[config.mk]
export PLATFORM = asap7
export DESIGN_NAME = dmem_store_buffer_flat
export DESIGN_NICKNAME = d
export VERILOG_FILES = /design/src/rtl/dmem_store_buffer_pkg.sv /design/src/rtl/dmem_store_buffer_if.sv /design/src/rtl/dmem_store_buffer_fifo.sv /design/src/rtl/dmem_store_buffer.sv /design/src/flat_wrapper.sv
export SDC_FILE = /design/constraint.sdc
export NUM_CORES = 1
export LEC_CHECK = 0
export BUFFER_PORTS_ARGS = -buffer_cell BUFx2_ASAP7_75t_R
export CORE_ASPECT_RATIO = 2
export CORE_MARGIN = 2
export CORE_UTILIZATION = 40
export CORNER = TC
export DETAILED_ROUTE_END_ITERATION = 7
export SYNTH_ARGS = -nofsm -noshare
export SYNTH_HDL_FRONTEND = slang
export SYNTH_HIERARCHICAL = 1
export SYNTH_MINIMUM_KEEP_SIZE = 0
export SYNTH_SLANG_ARGS = --single-unit
[constraint.sdc]
# times in ps, capacitances in fF
create_clock -name clk -period 853 [get_ports clk]
set_clock_uncertainty 5 [all_clocks]
set_input_delay 42.65 -clock clk [delete_from_list [all_inputs] [get_ports clk]]
set_output_delay 42.65 -clock clk [all_outputs]
set_load 0.5 [all_outputs]
[src/rtl/dmem_store_buffer_pkg.sv]
// Shared types for the data-memory store buffer.
//   mw_t        : core store-size code (none / word / half / byte)
//   state_t     : bus sequencer states
//   sb_entry_t  : one queued store {word address, byte enables, lane data}
//   sb_lanes_t  : byte enables + lane-replicated data for one store
//   sb_encode() : little-endian store-size decode into sb_lanes_t
package mips_mem_pkg;

    localparam int SB_AW = 32;

    typedef enum logic [1:0] {
        MW_NONE = 2'b00,
        MW_WORD = 2'b01,
        MW_HALF = 2'b10,
        MW_BYTE = 2'b11
    } mw_t;

    typedef enum logic [1:0] {
        IDLE,
        WRITE,
        READ
    } state_t;

    typedef struct packed {
        logic [SB_AW-1:0] addr;
        logic [3:0]       be;
        logic [31:0]      wdata;
    } sb_entry_t;

    typedef struct packed {
        logic [3:0]  be;
        logic [31:0] wdata;
    } sb_lanes_t;

    // Data is replicated across every lane it could land in; the byte
    // enables alone select which lanes memory actually writes.
    function automatic sb_lanes_t sb_encode(input mw_t         size,
                                            input logic [1:0]  byte_off,
                                            input logic [31:0] data);
        sb_lanes_t r;
        r.be    = 4'b0000;
        r.wdata = 32'h0;
        unique case (size)
            MW_WORD: begin
                r.be    = 4'b1111;
                r.wdata = data;
            end
            MW_HALF: begin
                r.be    = byte_off[1] ? 4'b1100 : 4'b0011;
                r.wdata = {2{data[15:0]}};
            end
            MW_BYTE: begin
                r.be    = 4'b0001 << byte_off;
                r.wdata = {4{data[7:0]}};
            end
            default: begin
                r.be    = 4'b0000;
                r.wdata = 32'h0;
            end
        endcase
        return r;
    endfunction

endpackage

[src/rtl/dmem_store_buffer_if.sv]
// Memory-bus interface between the store buffer (master) and the shared
// memory (slave).
//   mem_req   : request valid          mem_we    : 1 write, 0 read
//   mem_be    : byte enables           mem_addr  : word-aligned address
//   mem_wdata : lane-aligned wdata     mem_ready : accept / read data valid
//   mem_rdata : read data
interface dmem_store_buffer_if #(
    parameter int AW = 32
);
    logic          mem_req;
    logic          mem_we;
    logic [3:0]    mem_be;
    logic [AW-1:0] mem_addr;
    logic [31:0]   mem_wdata;
    logic          mem_ready;
    logic [31:0]   mem_rdata;

    modport master (
        output mem_req, mem_we, mem_be, mem_addr, mem_wdata,
        input  mem_ready, mem_rdata
    );

    modport slave (
        input  mem_req, mem_we, mem_be, mem_addr, mem_wdata,
        output mem_ready, mem_rdata
    );
endinterface

[src/rtl/dmem_store_buffer_fifo.sv]
// sb_fifo: DEPTH-entry synchronous FIFO of sb_entry_t.
//   push/wr_data : enqueue (ignored when full)
//   pop/rd_data  : dequeue; rd_data always shows the head entry
//   full/empty/count : occupancy, count in 0..DEPTH
module sb_fifo
    import mips_mem_pkg::*;
#(
    parameter int DEPTH = 4,
    localparam int PW   = $clog2(DEPTH),
    localparam int CW   = PW + 1
) (
    input  logic            clk,
    input  logic            reset,
    input  logic            push,
    input  sb_entry_t       wr_data,
    input  logic            pop,
    output sb_entry_t       rd_data,
    output logic            full,
    output logic            empty,
    output logic [CW-1:0]   count
);

    sb_entry_t     mem [DEPTH];
    logic [PW-1:0] wr_ptr;
    logic [PW-1:0] rd_ptr;
    logic          do_push;
    logic          do_pop;

    assign full    = (count == CW'(DEPTH));
    assign empty   = (count == '0);
    assign do_push = push && !full;
    assign do_pop  = pop && !empty;
    assign rd_data = mem[rd_ptr];

    // NOTE: entry storage has no reset; the pointers and count alone decide
    // which entries are valid, so resetting the array would only add logic.
    always_ff @(posedge clk) begin
        if (do_push) begin
            mem[wr_ptr] <= wr_data;
        end
    end

    // DEPTH is a power of two, so the pointers wrap by natural overflow.
    // NOTE: sequential state uses non-blocking assignments so every register
    // samples pre-edge values regardless of statement order.
    always_ff @(posedge clk) begin
        if (reset) begin
            wr_ptr <= '0;
            rd_ptr <= '0;
            count  <= '0;
        end else begin
            if (do_push) wr_ptr <= wr_ptr + PW'(1);
            if (do_pop)  rd_ptr <= rd_ptr + PW'(1);
            unique case ({do_push, do_pop})
                2'b10:   count <= count + CW'(1);
                2'b01:   count <= count - CW'(1);
                default: count <= count;
            endcase
        end
    end

endmodule

[src/rtl/dmem_store_buffer.sv]
// dmem_store_buffer: store FIFO and load sequencer between a single-cycle
// MIPS core and the shared memory bus.
//   clk, reset         : core clock, synchronous active-high reset
//   memwrite           : store size (00 none, 01 word, 10 half, 11 byte)
//   memread            : core executing a load
//   aluout             : byte address from core
//   writedata          : right-justified store data
//   readdata           : full-word load result for the core
//   stall              : freeze PC / register write while high
//   bus (master)       : memory-bus request/response
module dmem_store_buffer
    import mips_mem_pkg::*;
#(
    parameter int DEPTH = 4,
    parameter int AW    = 32
) (
    input  logic                 clk,
    input  logic                 reset,
    input  logic [1:0]           memwrite,
    input  logic                 memread,
    input  logic [AW-1:0]        aluout,
    input  logic [31:0]          writedata,
    output logic [31:0]          readdata,
    output logic                 stall,
    dmem_store_buffer_if.master  bus
);

    localparam int CW = $clog2(DEPTH) + 1;

    state_t        state;
    state_t        next_state;
    logic          load_done;
    logic          load_wait;
    logic          push;
    logic          pop;
    logic          full;
    logic          empty;
    logic [CW-1:0] count;
    sb_entry_t     wr_entry;
    sb_entry_t     head;
    sb_lanes_t     lanes;
    logic          issue_write;
    logic          issue_read;
    logic          read_complete;
    logic          store_req;

    assign store_req = (mw_t'(memwrite) != MW_NONE);
    assign load_wait = memread && !load_done;

    // full reflects occupancy at the start of the cycle, so a drain in the
    // same cycle never makes room for that cycle's store.
    assign stall = !reset && (load_wait || (store_req && full));
    assign push  = !reset && store_req && !full && !load_wait;

    assign lanes          = sb_encode(mw_t'(memwrite), aluout[1:0], writedata);
    assign wr_entry.addr  = SB_AW'({aluout[AW-1:2], 2'b00});
    assign wr_entry.be    = lanes.be;
    assign wr_entry.wdata = lanes.wdata;

    sb_fifo #(
        .DEPTH (DEPTH)
    ) u_fifo (
        .clk     (clk),
        .reset   (reset),
        .push    (push),
        .wr_data (wr_entry),
        .pop     (pop),
        .rd_data (head),
        .full    (full),
        .empty   (empty),
        .count   (count)
    );

    // IDLE issues the request in the same cycle it decides to, so a store
    // reaches the bus the cycle after it is enqueued. Drains win over reads,
    // which keeps loads ordered behind every older store.
    // NOTE: every always_comb output gets a default first so no path can
    // leave a value unassigned and infer a latch.
    always_comb begin
        next_state    = state;
        issue_write   = 1'b0;
        issue_read    = 1'b0;
        pop           = 1'b0;
        read_complete = 1'b0;

        unique case (state)
            IDLE: begin
                if (!empty)         issue_write = 1'b1;
                else if (load_wait) issue_read  = 1'b1;
            end
            WRITE:   issue_write = 1'b1;
            READ:    issue_read  = 1'b1;
            default: next_state  = IDLE;
        endcase

        if (issue_write) begin
            if (bus.mem_ready) begin
                pop        = 1'b1;
                next_state = (count > CW'(1)) ? WRITE : IDLE;
            end else begin
                next_state = WRITE;
            end
        end else if (issue_read) begin
            if (bus.mem_ready) begin
                read_complete = 1'b1;
                next_state    = IDLE;
            end else begin
                next_state = READ;
            end
        end

        // Reset abandons any in-flight request immediately.
        if (reset) begin
            issue_write   = 1'b0;
            issue_read    = 1'b0;
            pop           = 1'b0;
            read_complete = 1'b0;
        end
    end

    always_comb begin
        bus.mem_req   = issue_write || issue_read;
        bus.mem_we    = issue_write;
        bus.mem_be    = 4'b0000;
        bus.mem_addr  = '0;
        bus.mem_wdata = 32'h0;
        if (issue_write) begin
            bus.mem_be    = head.be;
            bus.mem_addr  = AW'(head.addr);
            bus.mem_wdata = head.wdata;
        end else if (issue_read) begin
            bus.mem_be   = 4'b1111;
            bus.mem_addr = {aluout[AW-1:2], 2'b00};
        end
    end

    // load_done is a one-cycle pulse that lets the core commit readdata.
    always_ff @(posedge clk) begin
        if (reset) begin
            state     <= IDLE;
            load_done <= 1'b0;
            readdata  <= 32'h0;
        end else begin
            state     <= next_state;
            load_done <= read_complete;
            if (read_complete) readdata <= bus.mem_rdata;
        end
    end

endmodule
[src/flat_wrapper.sv]
// flat-port wrapper written by rule: the top's interface ports become plain ports
module dmem_store_buffer_flat import mips_mem_pkg::*;
#(
    parameter int DEPTH = 4,
    parameter int AW    = 32
)
  (clk, reset, memwrite, memread, aluout, writedata, readdata, stall, bus_mem_req, bus_mem_we, bus_mem_be, bus_mem_addr, bus_mem_wdata, bus_mem_ready, bus_mem_rdata);
  dmem_store_buffer_if #(.AW(AW)) bus_i ();
  input  logic clk;
  input  logic reset;
  input  logic [1:0] memwrite;
  input  logic memread;
  input  logic [AW-1:0] aluout;
  input  logic [31:0] writedata;
  output logic [31:0] readdata;
  output logic stall;
  output wire logic [$bits(bus_i.mem_req)-1:0] bus_mem_req;
  output wire logic [$bits(bus_i.mem_we)-1:0] bus_mem_we;
  output wire logic [$bits(bus_i.mem_be)-1:0] bus_mem_be;
  output wire logic [$bits(bus_i.mem_addr)-1:0] bus_mem_addr;
  output wire logic [$bits(bus_i.mem_wdata)-1:0] bus_mem_wdata;
  input wire logic [$bits(bus_i.mem_ready)-1:0] bus_mem_ready;
  input wire logic [$bits(bus_i.mem_rdata)-1:0] bus_mem_rdata;
  assign bus_mem_req = bus_i.mem_req;
  assign bus_mem_we = bus_i.mem_we;
  assign bus_mem_be = bus_i.mem_be;
  assign bus_mem_addr = bus_i.mem_addr;
  assign bus_mem_wdata = bus_i.mem_wdata;
  assign bus_i.mem_ready = bus_mem_ready;
  assign bus_i.mem_rdata = bus_mem_rdata;
  dmem_store_buffer #(.DEPTH(DEPTH), .AW(AW)) u_core (.clk(clk), .reset(reset), .memwrite(memwrite), .memread(memread), .aluout(aluout), .writedata(writedata), .readdata(readdata), .stall(stall), .bus(bus_i));
endmodule
[asap7_excerpts/config.mk]
# Excerpt of asap7/config.mk
# The design's config.mk overrides what is set with ?=.
export DONT_USE_CELLS          = *x1p*_ASAP7* *xp*_ASAP7*
export DONT_USE_CELLS          += SDF* ICG*
export PLACE_DENSITY ?= 0.60
export MIN_ROUTING_LAYER       ?= M2
export MIN_CLK_ROUTING_LAYER   ?= M4
export MAX_ROUTING_LAYER       ?= M7
[asap7_excerpts/tech.lef]
# Excerpt of asap7/lef/asap7_tech_1x_201209.lef
LAYER M1
  TYPE ROUTING ;
  DIRECTION VERTICAL ;
  PITCH 0.036 ;
  WIDTH 0.018 ;
END M1
LAYER M2
  TYPE ROUTING ;
  DIRECTION HORIZONTAL ;
  WIDTH 0.018 ;
  PITCH 0.045 0.036 ;
END M2
LAYER M3
  TYPE ROUTING ;
  DIRECTION VERTICAL ;
  PITCH 0.036 ;
  WIDTH 0.018 ;
END M3
LAYER M4
  TYPE ROUTING ;
  DIRECTION HORIZONTAL ;
  PITCH 0.048 ;
  WIDTH 0.024 ;
END M4
LAYER M5
  TYPE ROUTING ;
  DIRECTION VERTICAL ;
  PITCH 0.048 ;
  WIDTH 0.024 ;
END M5
LAYER M6
  TYPE ROUTING ;
  DIRECTION HORIZONTAL ;
  PITCH 0.064 ;
  WIDTH 0.032 ;
END M6
LAYER M7
  TYPE ROUTING ;
  DIRECTION VERTICAL ;
  PITCH 0.064 ;
  WIDTH 0.032 ;
  TYPE ROUTING ;
  DIRECTION VERTICAL ;
END M7
# Excerpt of asap7/lef/asap7sc7p5t_28_R_1x_220121a.lef
SITE asap7sc7p5t
  CLASS CORE ;
  SIZE 0.054 BY 0.270 ;
END asap7sc7p5t
[asap7_excerpts/setRC.tcl]
# Excerpt of asap7/setRC.tcl
# Resistance in kohm and capacitance in fF, per um of wire. Final timing uses extracted values instead.
set_layer_rc -layer M2 -resistance 4.62311E-02 -capacitance 1.84542E-01
set_layer_rc -layer M3 -resistance 3.63251E-02 -capacitance 1.53955E-01
set_layer_rc -layer M4 -resistance 2.03083E-02 -capacitance 1.89434E-01
set_layer_rc -layer M5 -resistance 1.93005E-02 -capacitance 1.71593E-01
set_layer_rc -layer M6 -resistance 1.18619E-02 -capacitance 1.76146E-01
set_layer_rc -layer M7 -resistance 1.25311E-02 -capacitance 1.47030E-01
set_wire_rc -signal -resistance 3.23151E-02 -capacitance 1.73323E-01
set_wire_rc -clock -resistance 5.13971E-02 -capacitance 1.44549E-01
[asap7_excerpts/cells.lib]
/* Parts of the Liberty data used for synthesis and timing (excerpt, values as in the source).
   Cells: for some kinds of gate, the type with the most total area after synthesis of the first
   run. It also covers part of the worst setup path after synthesis of the first run. Some of that
   path's arcs have their delay table, in full. Units and nominal conditions, the same in each file,
   are given once. Other cells, attributes and tables are omitted. */
/* asap7/lib/NLDM/asap7sc7p5t_AO_RVT_TT_nldm_211120.lib.gz */
library (asap7sc7p5t_AO_RVT_TT_nldm_211120) {
  delay_model : table_lookup;
  capacitive_load_unit (1,ff);
  leakage_power_unit : "1pW";
  time_unit : "1ps";
  voltage_unit : "1V";
  nom_temperature : 25;
  nom_voltage : 0.7;
  operating_conditions (PVT_0P7V_25C) {
    process : 1;
    temperature : 25;
    voltage : 0.7;
  }
  cell (AO21x1_ASAP7_75t_R) {
    area : 0.08748;
    leakage_power () {
      value : 121.333;
    }
    pin (Y) {
      direction : output;
      function : "(A1 * A2) + (B)";
    }
    pin (A1) {
      direction : input;
      capacitance : 0.556025;
      rise_capacitance : 0.556025;
      fall_capacitance : 0.547479;
    }
    pin (A2) {
      direction : input;
      capacitance : 0.57002;
      rise_capacitance : 0.57002;
      fall_capacitance : 0.56961;
    }
    pin (B) {
      direction : input;
      capacitance : 0.570737;
      rise_capacitance : 0.56451;
      fall_capacitance : 0.570737;
    }
  }
}
/* asap7/lib/NLDM/asap7sc7p5t_INVBUF_RVT_TT_nldm_220122.lib.gz */
library (asap7sc7p5t_INVBUF_RVT_TT_nldm_211120) {
  lu_table_template (delay_template_7x7_x1) {
    variable_1 : input_net_transition;
    variable_2 : total_output_net_capacitance;
  }
  cell (INVx1_ASAP7_75t_R) {
    area : 0.04374;
    pin (Y) {
      direction : output;
      function : "!A";
      timing () {
        related_pin : "A";
        timing_sense : negative_unate;
        timing_type : combinational;
        cell_fall (delay_template_7x7_x1) {
          index_1 ("5, 10, 20, 40, 80, 160, 320");
          index_2 ("0.72, 1.44, 2.88, 5.76, 11.52, 23.04, 46.08");
          values ( \
            "6.00518, 8.39622, 13.0781, 22.4237, 41.1426, 78.379, 153.031", \
            "7.71302, 10.1596, 14.8368, 24.1492, 42.761, 80.0613, 154.617", \
            "10.1061, 13.3743, 18.4017, 27.697, 46.399, 83.5346, 158.105", \
            "13.269, 17.8226, 24.5832, 35.049, 53.655, 90.7296, 165.181", \
            "17.3575, 23.7179, 33.1966, 47.1425, 68.0362, 105.158, 179.514", \
            "22.5185, 31.2389, 44.3655, 63.7283, 92.1292, 134.491, 208.906", \
            "28.6074, 40.4989, 58.5851, 85.3283, 124.678, 182.428, 267.697" \
          );
        }
      }
    }
    pin (A) {
      direction : input;
      capacitance : 0.619928;
      rise_capacitance : 0.619928;
      fall_capacitance : 0.619647;
    }
  }
}
/* asap7/lib/NLDM/asap7sc7p5t_OA_RVT_TT_nldm_211120.lib.gz */
library (asap7sc7p5t_OA_RVT_TT_nldm_211120) {
  cell (OA211x2_ASAP7_75t_R) {
    area : 0.11664;
    leakage_power () {
      value : 158.446;
    }
    pin (Y) {
      direction : output;
      function : "(A1 * B * C) + (A2 * B * C)";
    }
    pin (A1) {
      direction : input;
      capacitance : 0.488092;
      rise_capacitance : 0.483123;
      fall_capacitance : 0.488092;
    }
    pin (A2) {
      direction : input;
      capacitance : 0.516908;
      rise_capacitance : 0.516651;
      fall_capacitance : 0.516908;
    }
    pin (B) {
      direction : input;
      capacitance : 0.393812;
      rise_capacitance : 0.393812;
      fall_capacitance : 0.387549;
    }
    pin (C) {
      direction : input;
      capacitance : 0.404454;
      rise_capacitance : 0.404454;
      fall_capacitance : 0.395856;
    }
  }
}
/* asap7/lib/NLDM/asap7sc7p5t_SEQ_RVT_TT_nldm_220123.lib */
library (asap7sc7p5t_SEQ_RVT_TT_nldm_220123) {
  cell (DFFHQNx1_ASAP7_75t_R) {
    area : 0.2916;
    leakage_power () {
      value : 229.737;
    }
    pin (QN) {
      direction : output;
      function : "IQN";
    }
    pin (CLK) {
      direction : input;
      capacitance : 0.474736;
      rise_capacitance : 0.474467;
      fall_capacitance : 0.474736;
    }
    pin (D) {
      direction : input;
      capacitance : 0.558822;
      rise_capacitance : 0.558822;
      fall_capacitance : 0.555706;
    }
    ff (IQN,IQNN) {
      clocked_on : "CLK";
      next_state : "!D";
    }
  }
}
/* asap7/lib/NLDM/asap7sc7p5t_SIMPLE_RVT_TT_nldm_211120.lib.gz */
library (asap7sc7p5t_SIMPLE_RVT_TT_nldm_211120) {
  lu_table_template (delay_template_7x7_x1) {
    variable_1 : input_net_transition;
    variable_2 : total_output_net_capacitance;
  }
  cell (AND3x1_ASAP7_75t_R) {
    area : 0.08748;
    pin (Y) {
      direction : output;
      function : "(A * B * C)";
      timing () {
        related_pin : "A";
        timing_sense : positive_unate;
        timing_type : combinational;
        cell_fall (delay_template_7x7_x1) {
          index_1 ("5, 10, 20, 40, 80, 160, 320");
          index_2 ("0.72, 1.44, 2.88, 5.76, 11.52, 23.04, 46.08");
          values ( \
            "13.8112, 16.4635, 21.3228, 30.7402, 49.4313, 86.7502, 161.356", \
            "15.6351, 18.288, 23.1611, 32.5894, 51.2921, 88.6078, 163.219", \
            "18.9512, 21.6271, 26.5199, 35.9318, 54.6413, 91.9571, 166.57", \
            "23.537, 26.3348, 31.3535, 40.8428, 59.5461, 96.8448, 171.485", \
            "29.7724, 32.7589, 37.8929, 47.4787, 66.1869, 103.551, 178.252", \
            "37.9195, 41.2183, 46.6015, 56.2347, 74.942, 112.38, 187.077", \
            "48.4817, 52.2812, 58.1497, 68.1006, 86.8403, 124.176, 199.018" \
          );
        }
      }
    }
    pin (A) {
      direction : input;
      capacitance : 0.589755;
      rise_capacitance : 0.589102;
      fall_capacitance : 0.589755;
    }
    pin (B) {
      direction : input;
      capacitance : 0.553015;
      rise_capacitance : 0.553015;
      fall_capacitance : 0.541101;
    }
    pin (C) {
      direction : input;
      capacitance : 0.55229;
      rise_capacitance : 0.55229;
      fall_capacitance : 0.539277;
    }
  }
  cell (NOR2x1_ASAP7_75t_R) {
    area : 0.08748;
    leakage_power () {
      value : 82.0628;
    }
    pin (Y) {
      direction : output;
      function : "(!A * !B)";
    }
    pin (A) {
      direction : input;
      capacitance : 1.00136;
      rise_capacitance : 0.963743;
      fall_capacitance : 1.00136;
    }
    pin (B) {
      direction : input;
      capacitance : 1.01718;
      rise_capacitance : 1.01718;
      fall_capacitance : 1.01471;
    }
  }
  cell (OR3x1_ASAP7_75t_R) {
    area : 0.08748;
    pin (Y) {
      direction : output;
      function : "(A) + (B) + (C)";
      timing () {
        related_pin : "B";
        timing_sense : positive_unate;
        timing_type : combinational;
        cell_fall (delay_template_7x7_x1) {
          index_1 ("5, 10, 20, 40, 80, 160, 320");
          index_2 ("0.72, 1.44, 2.88, 5.76, 11.52, 23.04, 46.08");
          values ( \
            "27.4302, 31.0292, 36.947, 47.2419, 66.3424, 103.807, 178.462", \
            "28.5706, 32.1562, 38.094, 48.3869, 67.5059, 104.964, 179.622", \
            "30.9661, 34.5532, 40.4876, 50.7821, 69.9154, 107.366, 182.025", \
            "35.4464, 39.0772, 45.0603, 55.3883, 74.5117, 111.955, 186.613", \
            "42.1911, 46.0072, 52.2006, 62.8343, 82.1971, 119.682, 194.327", \
            "52.2049, 56.285, 62.7755, 73.5906, 93.0974, 131.046, 205.641", \
            "67.7803, 72.1708, 79.2073, 90.3937, 110.074, 147.822, 223.104" \
          );
        }
      }
    }
    pin (A) {
      direction : input;
      capacitance : 0.591509;
      rise_capacitance : 0.591509;
      fall_capacitance : 0.589412;
    }
    pin (B) {
      direction : input;
      capacitance : 0.553062;
      rise_capacitance : 0.541743;
      fall_capacitance : 0.553062;
    }
    pin (C) {
      direction : input;
      capacitance : 0.553348;
      rise_capacitance : 0.540973;
      fall_capacitance : 0.553348;
    }
  }
}
== Word-level counts from Yosys, hierarchy flattened ==
Memory sizes are Yosys's and may differ from the RTL's. A register that Yosys moved wholly into a read port is not among the register bits.
Cells that the tools add are included.
Cells by class
  $add $sub $neg: 4
  order comparisons: 1
  eq/ne operators: 9
  shift-type cells: 1
  muxes and demuxes: 31
  reductions and logical operators: 20
Operator list (count)
  one-hot mux 36 bit (3 select lines): 1
  two-way mux 32 bit: 3
  two-way mux 1 bit: 14
  two-way mux 2 bit: 7
  two-way mux 4 bit: 3
  equality test 2 bit (second input constant): 4
  logical AND 1 bit: 8
  equality test 2 x 1 -> 1 bit (second input constant): 3
  one-hot mux 3 bit (2 select lines): 1
  zero test 1 bit: 5
  adder 2 x 1 -> 2 bit (second input constant): 2
  one-hot mux 1 bit (2 select lines): 2
  nonzero test 2 bit: 2
  left shift 1 x 2 -> 4 bit (first input constant): 1
  adder 3 x 1 -> 3 bit (second input constant): 1
  equality test 3 bit (second input constant): 1
  greater-than comparator 3 x 1 -> 1 bit (second input constant): 1
  zero test 3 bit: 1
  inequality test 3 x 1 -> 1 bit (second input constant): 1
  OR reduction 3 bit: 1
  subtractor 3 x 1 -> 3 bit (second input constant): 1
  zero test 2 bit: 1
  logical OR 1 bit: 2
Word-level totals
  bits in registers: 42
  RAM bits: 264
  input port bits: 102
  output and inout bits: 103
  logic and storage cells: 73
  memories kept: 1
Memory list
  u_core.u_fifo.mem: depth 4, width 66, read ports 1, clocked after Yosys merged registers in 1, wr ports 1, RTL line dmem_store_buffer_fifo.sv:23  | sb_entry_t mem [DEPTH];

== Depth between registers and ports, before layout ==
Gate-level depths: netlist of the first run.
  depth in word-level cells: 8
  gate-level depth with buffers: 11
  depth with buffers taken out: 8

== Hierarchy ==
The synthesis of the first run kept the hierarchy.
By module, submodules not included
  sb_fifo: instances 1, cells each 1462, area each 183.256 µm², sequential area each 81.940 µm²
  dmem_store_buffer: instances 1, cells each 289, area each 33.344 µm², sequential area each 10.206 µm²

== Worst setup path before layout of the first run ==
Ideal clock, no wire load.
  path kind: reg2reg
  start point: register u_core.u_fifo.count[2]
  end point: register with a tool-made name
  library setup time: 20.2 ps
  data arrival time: 349.8 ps
  required time: 827.8 ps
  path slack: 478.0 ps
  cell stages (with the launch flop): 11
  buffers on the path: 3
  cell sequence: DFFHQNx1 BUFx2 AND3x1 BUFx2 AOI211x1 BUFx2 AND2x2 INVx1 OR3x1 XOR2x2 AND2x2
RTL lines
  start, declared: RTL line dmem_store_buffer_fifo.sv:20  | output logic [CW-1:0] count
  start signal, assigned: RTL line dmem_store_buffer_fifo.sv:55  | 2'b10: count <= count + CW'(1);
  start signal, assigned: RTL line dmem_store_buffer_fifo.sv:56  | 2'b01: count <= count - CW'(1);
  start signal, assigned: RTL line dmem_store_buffer_fifo.sv:57  | default: count <= count;

== The excerpt's cells in the synthesized netlist of the first run ==
Instances and area
  DFFHQNx1: count 316, area of all instances 92.146 µm²
  AO21x1: count 433, area of all instances 37.879 µm²
  NOR2x1: count 275, area of all instances 24.057 µm²
  OA211x2: count 72, area of all instances 8.398 µm²
  INVx1: count 184, area of all instances 8.048 µm²
  AND3x1: count 9, area of all instances 0.787 µm²
  OR3x1: count 6, area of all instances 0.525 µm²
  types not in the excerpt (23): count 456, area of all instances 44.761 µm²
  all cells: count 1751, area of all instances 216.600 µm²

== Cell delays on the worst setup path before layout of the first run ==
Ideal clock, no wire load.
Launch
  path kind: reg2reg
  clock arrival at the launching flip-flop: 0.0 ps
Arcs
  DFFHQNx1: arc CLK->QN, edges rise->fall, input transition 0.0 ps, fanout 3, output load 1.51 fF, cell delay 49.3 ps
  BUFx2: arc A->Y, edges fall->fall, input transition 25.4 ps, fanout 10, output load 6.46 fF, cell delay 35.0 ps
  AND3x1: arc A->Y, edges fall->fall, input transition 26.2 ps, fanout 1, output load 0.53 fF, cell delay 19.7 ps
  BUFx2: arc A->Y, edges fall->fall, input transition 8.3 ps, fanout 6, output load 4.12 fF, cell delay 24.9 ps
  AOI211x1: arc A2->Y, edges fall->rise, input transition 18.3 ps, fanout 9, output load 4.54 fF, cell delay 38.7 ps
  BUFx2: arc A->Y, edges rise->rise, input transition 67.4 ps, fanout 10, output load 5.34 fF, cell delay 41.4 ps
  AND2x2: arc B->Y, edges rise->rise, input transition 28.5 ps, fanout 6, output load 3.78 fF, cell delay 31.8 ps
  INVx1: arc A->Y, edges rise->fall, input transition 22.1 ps, fanout 3, output load 2.20 fF, cell delay 16.6 ps
  OR3x1: arc B->Y, edges fall->fall, input transition 19.5 ps, fanout 3, output load 2.05 fF, cell delay 36.9 ps
  XOR2x2: arc B->Y, edges fall->rise, input transition 20.9 ps, fanout 1, output load 0.53 fF, cell delay 35.6 ps
  AND2x2: arc B->Y, edges rise->rise, input transition 8.9 ps, fanout 2, output load 1.12 fF, cell delay 19.9 ps
At the end point
  data arrival time: 349.8 ps
  required time: 827.8 ps
  path slack: 478.0 ps

==> results of run 1 <==
## repair_timing
item | CTS | global route
endpoints found under the setup margin | 0 | 0
hold buffers | 137 | 7
endpoints found under the hold margin | 195 | 7
## metal layers
layer / up-vias / track usage
M4: 85 / 0.0211
M2: 8120 / 0.169
M1: 6322 / -
M3: 672 / 0.172
M6: 0 / 0
M7: - / 0
M5: 0 / 0.0136
## registers in the layout, summed over array words and instances (netlist names), named ones only
signal,cells
u_core/load_done,1
u_core/readdata,32
u_core/state,2
u_core/u_fifo/count,3
u_core/u_fifo/mem,272
u_core/u_fifo/rd_ptr,2
u_core/u_fifo/wr_ptr,2
## layout by cell type, fill, tap and decap left out, types with 2 or more instances in the layout
master / count
BUFx8: 3
BUFx16f: 14
BUFx3: 7
NAND2x1: 69
AOI211x1: 2
NOR2x1: 275
BUFx4f: 2
AND2x4: 3
AND2x2: 60
AO21x2: 9
OA21x2: 8
BUFx6f: 6
AO32x1: 62
OR2x2: 3
DFFHQNx1: 313
BUFx2: 349
BUFx10: 4
TIELOx1: 8
AND3x1: 9
AO21x1: 433
AO22x1: 16
XNOR2x2: 2
OA211x2: 72
AOI21x1: 71
DFFHQNx3: 2
INVx1: 183
OR3x1: 6
## worst max-delay path: stages (launching register included)
cell      delay [ps]
DFFHQNx2          55
BUFx3             88
INVx2            142
OA211x2           95
AO21x1            24
AO32x1            30
BUFx2             21
## through the flow
stage / power [mW] / area [um^2] / utilization / instances
global placement: 1.07 / 229 / 0.428 / 2074
CTS: 1.39 / 246 / 0.460 / 2240
detailed placement: 1.07 / 229 / 0.428 / 2074
global route: 1.42 / 246 / 0.461 / 2247
finish: 1.38 / 246 / 0.461 / 2247
floorplan: 1.02 / 217 / - / 1758
## worst paths after layout
| path | to | slack (ps) | cells after the start |
|---|---|---|---|
| worst min-delay path | u_core/u_fifo/mem[1][16] | 5 | 3 |
| worst min register to register | u_core/readdata[30] | 58 | 2 |
| worst max register to register | u_core/u_fifo/mem[2][7] | 329 | 9 |
| worst max-delay path | bus_mem_addr[28] | 247 | 6 |
## cell type report
| class | count | area [um^2] | share of cell area |
|---|---|---|---|
| Tie cell | 8 | 0.350 | 0.00142 |
| Timing Repair Buffer | 362 | 27.1 | 0.110 |
| Clock buffer | 24 | 6.37 | 0.0258 |
| Clock inverter | 5 | 0.933 | 0.00379 |
| Multi-Input combinational cell | 1106 | 104 | 0.424 |
| Inverter | 184 | 8.06 | 0.0327 |
| Sequential cell | 316 | 92.2 | 0.374 |
| Tap cell | 242 | 7.06 | 0.0286 |
## power by group through the flow
stage | combinational (mW) | clock, mW | sequential (mW)
floorplan | 0.283 | 0 | 0.741
global placement | 0.320 | 0 | 0.747
detailed placement | 0.323 | 0 | 0.749
CTS | 0.335 | 0.321 | 0.733
global route | 0.354 | 0.333 | 0.738
finish | 0.334 | 0.315 | 0.732
## cells by family after synthesis
| group | synth area share |
|---|---|
| buf+inv | 0.0922 |
| other cells | 0.000202 |
| xor+xnor | 0.00222 |
| compound gates | 0.306 |
| simple gates | 0.174 |
| flops | 0.425 |
==> metrics.txt, run 1 <==
status completed; Residual DRC 0; Switch Pwr 0.378 mW; n_diodes 0; Avg WL per Cell 2.25 um; Chip Width 20.5 um; Leak Pwr 211 nW; Final Hold Viols 0; drt total wl 5060 um; Synth area leaders DFFHQNx1, AO21x1, NOR2x1, OA211x2, AOI21x1; CORE AREA 535 um^2; Hold Path Class primary input to register; largest net degree at the start of global routing 153; clock root buffer BUFx8; fin crit period 606 ps; Cells after Synth 1751; number of synthesized register bits 316; sequential fraction of the synthesis area 0.425; Synth area leader DFFHQNx1; TritonCTS Sinks 316; switch share 0.274; Req. time, crit path 805 ps; WS Path Type register to output pin; setup TNS 0 ps; Initial Utilization 0.405; Commonest cells post-synth AO21x1, DFFHQNx1, NOR2x1; first-pass GRT wire length 7710 um; hold path start writedata[16]; # setup viols final 0; Place WS 335 ps; Rows 121; final worst-path cycle share 0.710; WL M2 1940 um; Antenna Nets Post-Route 0; Max-Slew Margin vs Limit 0.114; CTS tree done; Num CTS Buffers 17; vias 15200; dominant synthesized flop cell DFFHQNx1; internal power 1.00 mW; CP Launch Type register; Critical Path AT 558 ps; final net count 2097; vias in the first global route 14200; Die ar. 755 um^2; Clk pwr share 0.228; Synth cell types 30; I/O pin count 205; maximum fanout along the worst path 69; 1st-pass router iterations 4; H-tree depth 1; GRT Total Usage 0.0780; asr flop ratio synth 0; share of layout cells above drive strength 1 0.276; M3 wire length 2600 um; clk buf depth 3; max cap viols 0; Die Ht 36.9 um; cell with the most instances after synthesis AO21x1; RSZ-0062 raised after global routing false; YS warnings 34; DP Wirelength 3220 um; Setup crit end kind output pin; power density cells 5600 nW/um^2; Max VDD drop 0.00324 V; register share of total power 0.530; Congestion Overflow GR 0; DR iter-0 viols 342; # resized after CTS 0; Slew Viols, Final 0; RePlAce Congestion 0.547; Worst-Skew Late Latency 86 ps; Worst-Margin Slew 284 ps; FMAX 1.65 GHz; synthesized area 217 um^2; postcts setup bufs 0; Area growth syn-to-layout 13.8%; worst r2r src u_core/u_fifo/count[0]; combinational fraction of design power 0.242; Vias/cell 6.76; clock-pin slew on the worst setup and hold paths 18 ps; smallest hold slack 4.90 ps; M4 WL 409 um; Synth top area share 0.425; setup ws final 247 ps; layout filler cell count 2709; average size of a mapped cell 0.124 um^2; top routing layer used M5; input/output buffers 204
Note: power is estimated with default switching activity, not from simulation.
==> inputs of run 2 (changes only) <==
ABC_AREA = 1   (was unset)
clock period = 560 ps   (was 853 ps; I/O delays follow)
==> metrics.txt, run 2 <==
status completed (unchanged); share of layout cells above drive strength 1 0.350 (was 0.276); sequential fraction of the synthesis area 0.404 (was 0.425); Congestion Overflow GR 0 (unchanged); slowest stage cell on the critical path INVx3 (was INVx2); max cap viols 0 (unchanged); Synth area leader DFFHQNx1 (unchanged); Area after DPL 237 um^2 (was 229 um^2); final cell count without fillers 2368 (was 2247); Num CTS Buffers 16 (was 17); CP endpoint bus_mem_addr[4] (was bus_mem_addr[28]); RSZ-0062 raised after global routing false (unchanged); CORE AREA 562 um^2 (was 535 um^2); Antenna Nets Post-Route 0 (unchanged); Largest Register u_core/u_fifo/mem (unchanged); Vias/cell 6.65 (was 6.76); input/output buffers 204 (unchanged); Max VDD drop 0.00269 V (was 0.00324 V); CP Launch Type register (unchanged); drt total wl 5280 um (was 5060 um); FMAX 2.00 GHz; Die ar. 789 um^2 (was 755 um^2); DP Wirelength 3370 um (was 3220 um); Avg WL per Cell 2.23 um (was 2.25 um); dominant synthesized flop cell DFFHQNx1 (unchanged); Worst path max stage delay 70 ps (was 142 ps); smallest hold slack 4.53 ps (was 4.90 ps); clock root buffer BUFx8 (unchanged); n_diodes 0 (unchanged); worst r2r src u_core/u_fifo/count[0] (unchanged); Worst-Skew Late Latency 86 ps (about the same); I/O pin count 205 (unchanged); first-pass GRT wire length 8090 um (was 7710 um); worst r2r dst u_core/u_fifo/mem[0][59] (was u_core/u_fifo/mem[2][7]); Setup crit end kind output pin (unchanged); fin crit period 500 ps; clock-pin slew on the worst setup and hold paths 18 ps (about the same); number of synthesized register bits 316 (unchanged); Worst-Margin Slew 205 ps (was 284 ps); DR iter-0 viols 417 (was 342); register-to-register setup slack 110 ps (was 329 ps); average size of a mapped cell 0.130 um^2 (was 0.124 um^2); largest net degree at the start of global routing 96 (was 153); YS warnings 34 (unchanged); Critical Path AT 467 ps (was 558 ps); Synth cell types 34 (was 30); final worst-path cycle share 0.893; 1st-pass router iterations 4 (unchanged); power density cells 8370 nW/um^2 (was 5600 nW/um^2); cell with the most instances after synthesis AO21x1 (unchanged); Slew Viols, Final 0 (unchanged); Chip Width 20.9 um (was 20.5 um); Synth area leaders DFFHQNx1, AO21x1, NOR2x1, AO21x2, AO31x2 (was DFFHQNx1, AO21x1, NOR2x1, OA211x2, AOI21x1); Max-Slew Margin vs Limit 0.359 (was 0.114); vias 15800 (was 15200); Placed Instances 2096 (was 2074); Cells after Synth 1756 (was 1751); Final Hold Viols 0 (unchanged); fin area 261 um^2 (was 246 um^2); WS Path Type register to output pin (unchanged); RePlAce Congestion 0.550 (was 0.547); Rows 124 (was 121); H-tree depth 1 (unchanged); Synth top area share 0.404 (was 0.425); synthesized area 228 um^2 (was 217 um^2); final net count 2212 (was 2097); CTS tree done (unchanged); commonest non-fill, non-tap cell in the layout BUFx2 (was AO21x1); # setup viols final 0 (unchanged); Hold Path Class primary input to register (unchanged); R2R depth 11 (was 9); Residual DRC 0 (unchanged); Setup crit start u_core/u_fifo/count[0]; Req. time, crit path 527 ps (was 805 ps); maximum fanout along the worst path 42 (was 69); setup TNS 0 ps (unchanged); vias in the first global route 15000 (was 14200); GRT Total Usage 0.0779 (was 0.0780); asr flop ratio synth 0 (unchanged); crit path cell chain NAND2x1, NOR2x1, NAND2x1, AND3x4, INVx3, OAI22x1, BUFx2 (was BUFx3, INVx2, OA211x2, AO21x1, AO32x1, BUFx2); Critical Path Most Common Cell NAND2x1; TritonCTS Sinks 316 (unchanged); clk buf depth 3 (unchanged); Leak Pwr 221 nW (was 211 nW); Die Ht 37.8 um (was 36.9 um); Initial Utilization 0.406 (was 0.405); max FFs per register 272 (unchanged); Commonest cells post-synth AO21x1, DFFHQNx1, NOR2x1 (unchanged); Area growth syn-to-layout 14.6% (was 13.8%); most frequent cells in the layout BUFx2, AO21x1, DFFHQNx1, NOR2x1, INVx1 (was AO21x1, BUFx2, DFFHQNx1, NOR2x1, INVx1); Largest regs u_core/u_fifo/mem: 272 flops, u_core/readdata: 32 flops, u_core/u_fifo/count: 3 flops (unchanged)
-- run 2: cell count changes in the layout (fill, tap and decap cells not counted), sizes merged, moves of 8 or more --
| cell | before | now |
|---|---|---|
| AO21 | 442 | 559 |
| BUF | 386 | 489 |
| OA211 | 72 | 0 |
| AO32 | 62 | 0 |
| NOR2 | 275 | 317 |
| INV | 187 | 150 |
| AOI21 | 71 | 38 |
| AO31 | 0 | 32 |
| OAI22 | 0 | 30 |
| AND2 | 63 | 49 |
| OAI21 | 1 | 11 |
| NAND2 | 70 | 79 |
| AO22 | 16 | 8 |
| AO221 | 0 | 8 |
-- run 2: cell type report --
type	instances	area, um^2
clock inverter	5	0.394
tap	248	7.23
multi-input combinational	1157	114
fill	2778	301
inverter	145	6.60
clock buffer	23	5.85
sequential	316	92.2
tie	8	0.350
timing repair buffer	466	34.9
-- run 2: where the power goes --
group | switching [mW] | total [mW] | internal (mW)
logic | 0.267 | 0.644 | 0.377
clock network | 0.231 | 0.452 | 0.221
registers | 0.119 | 1.09 | 0.974
-- run 2: how the worst min path moves through the flow --
stage | start | endpoint | slack (ps) | cells past startpoint
2_1_floorplan | aluout[9] | u_core/u_fifo/mem[0][45] | 31 | 1
3_3_place_gp | aluout[21] | u_core/u_fifo/mem[0][57] | 55 | 2
5_1_grt | writedata[28] | u_core/u_fifo/mem[3][28] | 1 | 3
3_5_place_dp | aluout[16] | u_core/u_fifo/mem[0][52] | 55 | 2
4_1_cts | writedata[13] | u_core/u_fifo/mem[2][13] | 0.1 | 4
6_report | writedata[28] | u_core/u_fifo/mem[3][28] | 5 | 3
-- run 2: critical path: cells and delay by family, from the launching register on --
kind,cells,cell delay (ps)
compound gates,1,38
simple gates,4,149
buf+inv,2,98
flops,1,68
-- run 2: cell families after synthesis --
group,share of synthesized area
AO/OA/AOI/OAI,0.310
XOR/XNOR,0.000703
buffers and inverters,0.0970
other,0.000192
flip-flops,0.404
AND/OR/NAND/NOR,0.188
-- run 2: layer usage --
layer,GRT usage,up-vias,part of all wire,wire (um)
M1,-,6489,-,-
M2,0.169,8543,0.39,2060
M3,0.171,634,0.51,2710
M4,0.0191,87,0.073,386
M5,0.0153,0,0.024,126
M6,0,0,0,0
M7,0,-,0,0
-- run 2: stage by stage --
stage	setup WS [ps]	power (mW)	utilization
global route	32.8	2.26	0.465
detailed placement	138	1.72	0.422
global placement	142	1.72	0.422
finish	60.2	2.19	0.465
CTS	51.4	2.20	0.465
floorplan	200	1.65	-
-- run 2: repair_timing --
item	4_1_cts	5_1_grt
hold buffers	244	0
hold endpoints to repair	281	0
setup buffers	0	0
setup endpoints to repair	0	0
gates resized for setup	0	0
==> inputs of run 3 (changes only) <==
CORE_UTILIZATION = 55   (was 40)
PLACE_DENSITY = 0.77   (was unset)
clock period = 578 ps   (was 560 ps; I/O delays follow)
==> metrics.txt, run 3 (synthesis results as in run 2) <==
Antenna Nets Post-Route 0 (unchanged); setup TNS 0 ps (unchanged); GRT Total Usage 0.0900 (was 0.0779); WS Path Type register to output pin (unchanged); RSZ-0062 raised after global routing false (unchanged); register share of total power 0.497 (was 0.499); register-to-register setup slack 134 ps (was 110 ps); commonest non-fill, non-tap cell in the layout AO21x1 (was BUFx2); H-tree depth 1 (unchanged); drt total wl 4680 um (was 5280 um); FMAX 1.99 GHz; # resized after CTS 0 (unchanged); Leak Pwr 219 nW (was 221 nW); Initial Utilization 0.557 (was 0.406); n_diodes 0 (unchanged); Max-Slew Margin vs Limit -0.0515 (was 0.359); Chip Width 18.4 um (was 20.9 um); internal power 1.54 mW (was 1.57 mW); Largest Register u_core/u_fifo/mem (unchanged); Max VDD drop 0.00309 V (was 0.00269 V); Critical Path AT 468 ps (was 467 ps); final cell count without fillers 2309 (was 2368); switch share 0.275 (was 0.282); postcts setup bufs 0 (unchanged); Avg WL per Cell 2.03 um (was 2.23 um); DR iter-0 viols 362 (was 417); failing checks slew limit; 1st-pass router iterations 4 (unchanged); largest net degree at the start of global routing 138 (was 96); Congestion Overflow GR 0 (unchanged); max FFs per register 272 (unchanged); CTS tree done (unchanged); Residual DRC 0 (unchanged); fin crit period 502 ps; Final Hold Viols 0 (unchanged); Rows 106 (was 124); final net count 2190 (was 2212); input/output buffers 204 (unchanged); first-pass GRT wire length 7360 um (was 8090 um); I/O pin count 205 (unchanged); Req. time, crit path 544 ps (was 527 ps); Slew Viols, Final 32 (was 0); # setup viols final 0 (unchanged); combinational fraction of design power 0.289 (was 0.294); vias in the first global route 14400 (was 15000); DP Wirelength 2800 um (was 3370 um); power density cells 8230 nW/um^2 (was 8370 nW/um^2); layout filler cell count 2051 (was 2778); Die ar. 604 um^2 (was 789 um^2); Setup crit end kind output pin (unchanged); clk buf depth 3 (unchanged); Largest regs u_core/u_fifo/mem: 272 flops, u_core/readdata: 32 flops, u_core/u_fifo/count: 3 flops (unchanged); Placed Instances 2058 (was 2096); TritonCTS Sinks 316 (unchanged); max cap viols 0 (unchanged); CP Launch Type register (unchanged); Area growth syn-to-layout 13.5% (was 14.6%); clock-pin slew on the worst setup and hold paths 21 ps (was 18 ps); clock root buffer BUFx8 (unchanged); Worst-Margin Slew 336 ps (was 205 ps); RePlAce Congestion 0.545 (was 0.550); Switch Pwr 0.586 mW (was 0.618 mW); status complete, but fails checks (was completed); maximum fanout along the worst path 42 (unchanged); final worst-path cycle share 0.868; Worst-Skew Late Latency 86 ps (about the same); Num CTS Buffers 16 (unchanged); vias 15700 (was 15800); share of layout cells above drive strength 1 0.342 (was 0.350); Vias/cell 6.82 (was 6.65); Hold Path Class primary input to register (unchanged); CORE AREA 410 um^2 (was 562 um^2); Die Ht 32.8 um (was 37.8 um); Clk pwr share 0.214 (was 0.207); most frequent cells in the layout AO21x1, BUFx2, DFFHQNx1, NOR2x1, INVx1 (was BUFx2, AO21x1, DFFHQNx1, NOR2x1, INVx1)
[run 3: final timing paths]
kind,startpoint,to,depth (start not counted)
max reg2reg,u_core/u_fifo/count[0],u_core/u_fifo/mem[0][64],11
min reg2reg,u_core/readdata[7],u_core/readdata[7],3
min,writedata[7],u_core/u_fifo/mem[2][7],4
max,u_core/u_fifo/count[0],bus_mem_addr[13],7
[run 3: power by group through the flow]
stage | Sequential [mW] | Combinational [mW] | Clock (mW)
5_1_grt | 1.07 | 0.648 | 0.478
3_3_place_gp | 1.08 | 0.573 | 0
4_1_cts | 1.06 | 0.614 | 0.461
6_report | 1.06 | 0.615 | 0.457
3_5_place_dp | 1.08 | 0.580 | 0
2_1_floorplan | 1.07 | 0.529 | 0
[run 3: final cells by class]
cell class	instances	area, um^2	area share
Multi-Input combinational cell	1157	114	0.440
Sequential cell	316	92.2	0.356
Timing Repair Buffer	444	33.1	0.128
Inverter	145	6.60	0.0255
Clock buffer	24	6.50	0.0251
Tap cell	212	6.18	0.0239
Tie cell	8	0.350	0.00135
Clock inverter	3	0.248	0.000957
[run 3: critical path, stage by stage, from the launching register on]
cell	delay, ps
DFFHQNx1	68
NAND2x1	39
NOR2x1	25
NAND2x1	23
AND3x4	65
INVx3	73
OAI22x1	44
BUFx2	28
[run 3: what timing repair did]
item,in CTS,in global routing
hold buffers,218,6
hold endpoints to repair,287,11
setup endpoints to repair,0,0
[run 3: metal layers]
layer  vias to the layer above  wire, um  global-route usage
M1                        6444         -                   -
M2                        8370      2010               0.227
M3                         861      2100               0.170
M4                          69       492              0.0279
M5                           0        74              0.0139
M6                           0         0                   0
M7                           -         0                   0
[run 3: through the flow]
step	utilization	power [mW]	hold WS, ps	area (um^2)	setup WS (ps)
global placement	0.576	1.66	55.3	236	164
global route	0.633	2.19	0.928	259	54.9
floorplan	-	1.60	32.1	229	218
CTS	0.631	2.14	0.106	259	77.7
finish	0.633	2.13	3.83	259	76.5
detailed placement	0.576	1.66	55.5	236	158
